==> src/rtl/life_grid_engine.sv <==
// life_grid_engine: W x H Game of Life grid evolved by a single row-sweep datapath.
// One row of update units processes one row per clock; a shadow copy of the grid
// is published at the end of each generation for the display reader.
// Optional feature macro: LIFE_HALT_ON_STABLE_EN (halt free-running evolution once
// a generation leaves every cell unchanged).
module life_grid_engine #(
    parameter int unsigned W     = 8,
    parameter int unsigned H     = 8,
    parameter int unsigned GEN_W = 16,
    parameter logic [W*H-1:0] INIT_PATTERN = '0
) (
    input  logic                         qzt_clk,
    input  logic                         rst,
    input  logic                         tick,
    input  logic                         run,
    input  logic                         step,
    input  logic                         wrap_en,
    input  logic                         load_we,
    input  logic [$clog2(H)-1:0]         load_row,
    input  logic [W-1:0]                 load_data,
    input  logic [9:0]                   rd_x,
    input  logic [9:0]                   rd_y,
    output logic                         rd_cell,
    output logic                         busy,
    output logic                         gen_done,
    output logic [GEN_W-1:0]             gen_count,
    output logic [$clog2(W*H+1)-1:0]     population,
    output logic                         extinct,
    output logic                         overrun,
    output logic                         stable
);

    localparam int unsigned RW = $clog2(H);
    localparam int unsigned XW = $clog2(W);
    localparam int unsigned PW = $clog2(W*H+1);

    typedef enum logic [1:0] {IDLE, SWEEP, DONE} state_t;

    state_t         state_q;
    logic [RW-1:0]  row_q;
    logic [W-1:0]   grid_q   [H];
    logic [W-1:0]   shadow_q [H];
    logic [W-1:0]   prev_q;
    logic [W-1:0]   row0_save_q;
    logic           wrap_q;
    logic [PW-1:0]  pop_acc_q;

    logic [RW-1:0]  dn_idx_c;
    logic [W-1:0]   up_row_c;
    logic [W-1:0]   dn_row_c;
    logic [W-1:0]   new_row_c;
    logic [PW-1:0]  row_pop_c;
    logic           load_c;
    logic           start_c;

    // B3/S23 update of one row given its upper and lower neighbour rows.
    function automatic logic [W-1:0] life_row(input logic [W-1:0] up,
                                              input logic [W-1:0] cur,
                                              input logic [W-1:0] dn,
                                              input logic         wrap);
        logic [W+1:0] eu, ec, ed;
        logic [3:0]   n;
        logic [W-1:0] res;
        eu  = {wrap & up[0],  up,  wrap & up[W-1]};
        ec  = {wrap & cur[0], cur, wrap & cur[W-1]};
        ed  = {wrap & dn[0],  dn,  wrap & dn[W-1]};
        res = '0;
        for (int x = 0; x < int'(W); x++) begin
            n = 4'(eu[x]) + 4'(eu[x+1]) + 4'(eu[x+2]) + 4'(ec[x]) + 4'(ec[x+2])
              + 4'(ed[x]) + 4'(ed[x+1]) + 4'(ed[x+2]);
            res[x] = (n == 4'd3) | (cur[x] & (n == 4'd2));
        end
        return res;
    endfunction

    // Number of live cells in one row.
    function automatic logic [PW-1:0] row_popcount(input logic [W-1:0] v);
        logic [PW-1:0] s;
        s = '0;
        for (int x = 0; x < int'(W); x++) begin
            s = s + PW'(v[x]);
        end
        return s;
    endfunction

    // Neighbour row selection and the new-row datapath for the current sweep row.
    always_comb begin
        dn_idx_c = (row_q == RW'(H-1)) ? '0 : row_q + 1'b1;
        up_row_c = prev_q;
        if (!wrap_q && (row_q == '0)) begin
            up_row_c = '0;
        end
        dn_row_c = grid_q[dn_idx_c];
        if (row_q == RW'(H-1)) begin
            dn_row_c = wrap_q ? row0_save_q : '0;
        end
        new_row_c = life_row(up_row_c, grid_q[row_q], dn_row_c, wrap_q);
        row_pop_c = row_popcount(new_row_c);
    end

    // Loads only land while idle and take priority over a start request.
    assign load_c  = (state_q == IDLE) && load_we;
    assign start_c = (state_q == IDLE) && !load_we && ((run && tick && !stable) || step);

    // Control FSM, grid/shadow storage and generation statistics.
    always_ff @(posedge qzt_clk or posedge rst) begin
        if (rst) begin
            state_q     <= IDLE;
            row_q       <= '0;
            prev_q      <= '0;
            row0_save_q <= '0;
            wrap_q      <= 1'b0;
            pop_acc_q   <= '0;
            busy        <= 1'b0;
            gen_done    <= 1'b0;
            gen_count   <= '0;
            population  <= '0;
            extinct     <= 1'b0;
            overrun     <= 1'b0;
            for (int i = 0; i < int'(H); i++) begin
                grid_q[i]   <= INIT_PATTERN[W*i +: W];
                shadow_q[i] <= INIT_PATTERN[W*i +: W];
            end
        end else begin
            gen_done <= 1'b0;
            case (state_q)
                IDLE: begin
                    if (load_c) begin
                        if (32'(load_row) < H) begin
                            grid_q[load_row]   <= load_data;
                            shadow_q[load_row] <= load_data;
                        end
                        overrun <= 1'b0;
                    end else if (start_c) begin
                        row0_save_q <= grid_q[0];
                        prev_q      <= grid_q[H-1];
                        row_q       <= '0;
                        wrap_q      <= wrap_en;
                        pop_acc_q   <= '0;
                        busy        <= 1'b1;
                        state_q     <= SWEEP;
                    end
                end
                SWEEP: begin
                    grid_q[row_q] <= new_row_c;
                    prev_q        <= grid_q[row_q];
                    pop_acc_q     <= pop_acc_q + row_pop_c;
                    if (tick || step) begin
                        overrun <= 1'b1;
                    end
                    if (row_q == RW'(H-1)) begin
                        state_q <= DONE;
                    end else begin
                        row_q <= row_q + 1'b1;
                    end
                end
                DONE: begin
                    shadow_q   <= grid_q;
                    gen_count  <= gen_count + 1'b1;
                    population <= pop_acc_q;
                    extinct    <= (pop_acc_q == '0);
                    gen_done   <= 1'b1;
                    busy       <= 1'b0;
                    row_q      <= '0;
                    if (tick || step) begin
                        overrun <= 1'b1;
                    end
                    state_q    <= IDLE;
                end
                default: state_q <= IDLE;
            endcase
        end
    end

`ifdef LIFE_HALT_ON_STABLE_EN
    logic changed_q;

    // Track whether any cell changed during the sweep; publish at the end of the generation.
    always_ff @(posedge qzt_clk or posedge rst) begin
        if (rst) begin
            changed_q <= 1'b0;
            stable    <= 1'b0;
        end else if (load_c) begin
            stable <= 1'b0;
        end else if (start_c) begin
            changed_q <= 1'b0;
        end else if (state_q == SWEEP) begin
            changed_q <= changed_q | (|(new_row_c ^ grid_q[row_q]));
        end else if (state_q == DONE) begin
            stable <= ~changed_q;
        end
    end
`else
    assign stable = 1'b0;
`endif

    // Display read port from the shadow copy; off-grid coordinates read as dead.
    always_ff @(posedge qzt_clk or posedge rst) begin
        if (rst) begin
            rd_cell <= 1'b0;
        end else if ((32'(rd_x) < W) && (32'(rd_y) < H)) begin
            rd_cell <= shadow_q[rd_y[RW-1:0]][rd_x[XW-1:0]];
        end else begin
            rd_cell <= 1'b0;
        end
    end

endmodule

==> config.mk <==
export PLATFORM = asap7
export DESIGN_NAME = life_grid_engine
export DESIGN_NICKNAME = d
export VERILOG_FILES = /design/src/rtl/life_grid_engine.sv
export SDC_FILE = /design/constraint.sdc
export NUM_CORES = 1
export LEC_CHECK = 0
export ABC_AREA = 1
export BUFFER_PORTS_ARGS = -buffer_cell BUFx2_ASAP7_75t_R
export CAP_MARGIN = 20
export CORE_UTILIZATION = 68
export CORNER = BC
export DETAILED_ROUTE_END_ITERATION = 6
export GPL_ROUTABILITY_DRIVEN = 0
export PLACE_DENSITY = 0.89
export SKIP_CTS_REPAIR_TIMING = 1
export SYNTH_ARGS = -nofsm -noshare
export SYNTH_HDL_FRONTEND = slang
export SYNTH_SLANG_ARGS = --single-unit
export TNS_END_PERCENT = 1
==> constraint.sdc <==
# times in ps, capacitances in fF
create_clock -name qzt_clk -period 1204 [get_ports qzt_clk]
set_clock_uncertainty 10 [all_clocks]
set_input_delay 120.4 -clock qzt_clk [delete_from_list [all_inputs] [get_ports qzt_clk]]
set_output_delay 120.4 -clock qzt_clk [all_outputs]
set_load 2 [all_outputs]
==> results.json, run 1 <==
{
  "min_from": "shadow_q[25]",
  "wire_per_inst_um": 2.703,
  "post-dp-hpwl_um": 3772,
  "nets": 1827,
  "place_inst": 1877,
  "io_buffers": 65,
  "h-tree-depth": 4,
  "clock.fmax_mhz": 1141,
  "seq_area_frac_synth": 0.3385,
  "final_cell_mix": "AO21x1 (248), INVx1 (200), DFFASRHQNx1 (185), TIEHIx1 (185), OA21x2 (149)",
  "fin_setup_tns_ps": 0,
  "worst_slew_pin_slew_ps": 263.6,
  "die_h_um": 19.46,
  "diodes": 0,
  "r2r_start": "row_q[0]",
  "syn2layout_area_growth_pct": 6.516,
  "synthTopCellsByArea": "DFFASRHQNx1 (34%), AO21x1 (10%), OA21x2 (7.3%)",
  "finalSetupViolations": 0,
  "postRouteAntennaNets": 0,
  "crit_buf_inv": 4,
  "hold_ws_ps": 28.13,
  "slowest_stage": "DFFASRHQNx1",
  "route.m3.wl_um": 2628,
  "yosysWarnings": 1,
  "synth.distinct_cells": 43,
  "worst_ep_arrival_time_ps": 915,
  "grt_max_degree": 98,
  "synth_cells": 1608,
  "cp_top_family": "simple AND/OR/NAND/NOR gates",
  "cpMostUsedCell": "FAx1",
  "clkSinkCount": 185,
  "overflow": 0,
  "m4RoutedLength_um": 915,
  "synth_area_um2": 207.2,
  "syn_area_per_cell_um2": 0.1288,
  "rsz0062_at_grt": "false",
  "die_area_um2": 378.5,
  "first_iter_violations": 444,
  "r2r_end": "pop_acc_q[5]",
  "end_kind": "flip-flop",
  "final.min_clock_period_ps": 876.2,
  "final_max_slew_viol_count": 0,
  "cts-root-buf": "BUFx4",
  "required_ps": 1243,
  "path_max_fanout": 22,
  "status": "finished clean",
  "track_usage": 0.1649,
  "finalHoldViolations": 0,
  "clock_latency_ps": 69,
  "die-width_um": 19.46,
  "hold_class": "reg2reg",
  "drive_gt1_frac": 0.2056,
  "viasPerCell": 8.431,
  "tritoncts.num_buffers": 17,
  "reg2reg_depth": 26,
  "via_count": 16090,
  "synth.top_cell.area_share": 0.3385,
  "m2_length_um": 1485,
  "fin_crit_sh": 0.7277,
  "cp_slowest_stage_delay_ps": 109,
  "cts_tree": "done",
  "min_delay_worst_endpoint": "shadow_q[25]",
  "ys_ff_latch": 185,
  "grt_pass1_wl_um": 7852,
  "totalWireLength_um": 5157,
  "nFillCells": 1495,
  "rows": 64,
  "core_um2": 300.5,
  "hold_depth": 1,
  "first_pass_iters": 5,
  "finalNonFillerCells": 1908,
  "slew_headroom": 0.1762,
  "drc": 0,
  "pin_count": 67,
  "initial_core_util": 0.6895,
  "critPathLaunchType": "flip-flop",
  "synth_top_area_cell": "DFFASRHQNx1",
  "cts.path.max_buffers": 2,
  "grt_pass1_vias": 14130,
  "clk_pin_slew_ps": 17,
  "final_common_cell": "AO21x1",
  "r2r_slack_ps": 328,
  "drv_cap": 0,
  "criticalPathCategory": "reg2reg"
}
==> worst max-delay path by stage <==
stage | start | depth (start not counted) | endpoint | slack, ps
after floorplan | row_q[0] | 31 | pop_acc_q[5] | 489
after global placement | row_q[0] | 26 | pop_acc_q[5] | 374
after detailed placement | row_q[0] | 26 | pop_acc_q[5] | 350
after CTS | row_q[0] | 26 | pop_acc_q[5] | 343
after global routing | row_q[0] | 26 | pop_acc_q[5] | 308
final | row_q[0] | 26 | pop_acc_q[5] | 328
==> logic make-up (layout without fill, tap and decap cells) <==
kind of cell | count (synthesis) | after routing | synth area share
fa+ha+maj | 25 | 25 | 0.02322
other cells | 2 | 186 | 0.0004222
compound gates | 673 | 673 | 0.3439
simple gates | 360 | 360 | 0.1731
xor+xnor | 42 | 42 | 0.03251
buf+inv | 321 | 309 | 0.08832
flops | 185 | 185 | 0.3385
==> cells in the mapped netlist, drive strengths merged <==
cell	count
AO32	18
OA21	149
AND4	6
AO22	24
OA22	2
MAJ	4
AO221	8
OR2	2
AND3	41
OA211	4
TIEHI	1
BUF	113
AO21	250
XOR2	34
TIELO	1
AND5	2
OR5	1
NOR3	7
FA	21
AOI21	92
INV	208
OAI21	73
XNOR2	8
OR4	5
DFFASRHQN	185
AND2	37
AOI22	47
NAND3	38
NOR2	78
OAI22	6
NAND2	143
==> state kept, by name, summed over array words and instances (netlist names) <==
name	count
gen_done	1
gen_count	16
pop_acc_q	7
row0_save_q	8
grid_q	64
extinct	1
population	7
wrap_q	1
busy	1
rd_cell	1
overrun	1
shadow_q	64
prev_q	8
state_q	2
row_q	3
==> stage by stage <==
stage	utilization	setup slack [ps]	instance area (µm²)
floorplan	-	489.3	215.2
global placement	0.7163	374.0	215.2
detailed placement	0.7173	350.5	215.5
CTS	0.7345	343.0	220.7
global route	0.7345	308.4	220.7
finish	0.7345	327.8	220.7
==> routing by layer <==
metal	up-vias	GRT usage	part of all wire
M7	-	0	0
M6	0	0	0
M5	0	0.03221	0.025
M4	138	0.04795	0.18
M3	1766	0.3442	0.51
M2	8651	0.3805	0.29
M1	5531	-	-
==> final cells by class <==
cell class | count | area (µm²) | share of cell area
Inverter | 208 | 9.287 | 0.04209
Clock buffer | 23 | 4.432 | 0.02008
Tap cell | 128 | 3.732 | 0.01691
Sequential cell | 185 | 70.13 | 0.3178
Tie cell | 186 | 8.136 | 0.03687
Multi-Input combinational cell | 1100 | 118.8 | 0.5383
Clock inverter | 8 | 0.7144 | 0.003237
Timing Repair Buffer | 70 | 5.468 | 0.02478
Power of run 1 is not shown: default switching activity piles up to over one toggle a cycle in this logic, so the estimate is an artifact.
==> run 2, diff against run 1 <==
--- a/config.mk
+++ b/config.mk
@@ -8,11 +8,11 @@
 export ABC_AREA = 1
 export BUFFER_PORTS_ARGS = -buffer_cell BUFx2_ASAP7_75t_R
 export CAP_MARGIN = 20
-export CORE_UTILIZATION = 68
+export CORE_UTILIZATION = 57
 export CORNER = BC
 export DETAILED_ROUTE_END_ITERATION = 6
 export GPL_ROUTABILITY_DRIVEN = 0
-export PLACE_DENSITY = 0.89
+export PLACE_DENSITY = 0.8
 export SKIP_CTS_REPAIR_TIMING = 1
 export SYNTH_ARGS = -nofsm -noshare
 export SYNTH_HDL_FRONTEND = slang
==> constraint.sdc (replaced) <==
# times in ps, capacitances in fF
create_clock -name qzt_clk -period 740 [get_ports qzt_clk]
set_clock_uncertainty 10 [all_clocks]
set_input_delay 74 -clock qzt_clk [delete_from_list [all_inputs] [get_ports qzt_clk]]
set_output_delay 74 -clock qzt_clk [all_outputs]
set_load 2 [all_outputs]
==> run 2 against run 1 <==
Via count decreased by 1.5%. Hold slack worse by 19 ps. Flip-flop and latch count is the same. Fmax increased by 21%. Setup slack worse by 310 ps. Largest cell class unchanged. Highest routed layer unchanged. Wire length grew 1.4%. Sequential share of layout area down 0.32 points. Die area rose by 17%. Final cell count up 1.2%. Critical path depth rose by 2. Count of clock-buffer cells in the layout fell by 1.
==> results.json, run 2 (synthesized netlist as in run 1, its figures left out) <==
{
  "die-width_um": 21.07,
  "rows": 70,
  "fin_setup_tns_ps": 0,
  "post-dp-hpwl_um": 3860,
  "slew_headroom": 0.1467,
  "postRouteAntennaNets": 0,
  "finalHoldViolations": 0,
  "fin_crit_sh": 0.9776,
  "initial_core_util": 0.5767,
  "wire_per_inst_um": 2.709,
  "cp_slowest_stage_delay_ps": 46,
  "use_m2": 0.3264,
  "nets": 1837,
  "final_cell_mix": "AO21x1 (248), INVx1 (199), DFFASRHQNx1 (185), TIEHIx1 (185), OA21x2 (149)",
  "final_core_util": 0.6205,
  "worst_slew_pin_slew_ps": 273.0,
  "clock_latency_ps": 68,
  "finalSetupViolations": 0,
  "worst_ep_arrival_time_ps": 764,
  "hold_ws_ps": 9.240,
  "dpl_cell_area_um2": 216.8,
  "final_max_slew_viol_count": 0,
  "die_area_um2": 443.7,
  "diodes": 0,
  "viasPerCell": 8.207,
  "cts.path.max_buffers": 2,
  "drv_cap": 0,
  "cts_tree": "done",
  "via_count": 15840,
  "fin_area_um2": 222.9,
  "first_iter_violations": 408,
  "reg.largest.list": "grid_q: 64 flops, shadow_q: 64 flops, gen_count: 16 flops",
  "grt_pass1_vias": 13810,
  "final-seq-area_um2": 70.13,
  "h-tree-depth": 4,
  "status": "finished clean",
  "m4_usage": 0.04780,
  "grt_pass1_wl_um": 7813,
  "criticalPathCategory": "reg2reg",
  "clock.fmax_mhz": 1382,
  "rsz0062_at_grt": "false",
  "cpMostUsedCell": "FAx1",
  "syn2layout_area_growth_pct": 7.600,
  "end_kind": "flip-flop",
  "track_usage": 0.1439,
  "die_h_um": 21.07,
  "nFillCells": 1866,
  "multiInputGateArea_um2": 118.8,
  "core_um2": 359.3,
  "drc": 0,
  "top_usage_layer": "M2",
  "final_common_cell": "AO21x1",
  "pin_count": 67,
  "grt_max_degree": 111,
  "clk_pin_slew_ps": 16,
  "critPathLaunchType": "flip-flop",
  "io_buffers": 65,
  "clkSinkCount": 185,
  "first_pass_iters": 4,
  "use_m3": 0.3006,
  "path_max_fanout": 22,
  "drive_gt1_frac": 0.2106,
  "overflow": 0,
  "totalWireLength_um": 5229,
  "hold_class": "in2async",
  "required_ps": 781,
  "final.min_clock_period_ps": 723.4,
  "cts-root-buf": "BUFx4",
  "slowest_stage": "FAx1",
  "tritoncts.num_buffers": 17
}
[run 2: cell count changes in the layout (fill, tap and decap cells not counted), sizes merged]
cell | before | now
BUF | 93 | 102
CKINVDC | 0 | 3
INV | 216 | 214
[run 2: final cells by class]
class                           count  share of cell area
Clock buffer                       22             0.02034
Clock inverter                      9            0.006671
Multi-Input combinational cell   1100              0.5328
Tie cell                          186             0.03649
Tap cell                          140             0.01831
Inverter                          208             0.04179
Sequential cell                   185              0.3146
Timing Repair Buffer               80             0.02897
[run 2: per-layer routing]
layer | vias up | routed length [µm]
M1 | 5551 | -
M2 | 8742 | 1591
M3 | 1424 | 2685
M4 | 122 | 835
M5 | 0 | 116
M6 | 0 | 0
M7 | - | 0
[run 2: critical path, delay by kind of cell, from the launching register on]
kind | cells | cell delay (ps)
compound gates | 7 | 142
xor+xnor | 3 | 77
fa+ha+maj | 6 | 205
buf+inv | 7 | 126
flops | 1 | 40
simple gates | 5 | 96
[run 2: per-stage QoR]
step,worst slack (ps),std cells
after global routing,2.166,1930
after global placement,37.69,1897
after detailed placement,33.20,1898
after floorplan,25.28,1792
final,16.57,1930
after CTS,25.69,1929
[run 2: path summary, 6_finish.rpt]
path                              startpoint             to  slack [ps]  cells past startpoint
worst max-delay path                row_q[1]   pop_acc_q[5]          17                     28
worst min-delay path                     rst  gen_count[12]           9                      2
worst max register to register      row_q[1]   pop_acc_q[5]          17                     28
worst min register to register  shadow_q[59]   shadow_q[59]          28                      1
max in group asynchronous                rst   shadow_q[60]         599                      3
min in group qzt_clk                    step        overrun          15                      3
Power of run 2 is left out for the same reason.
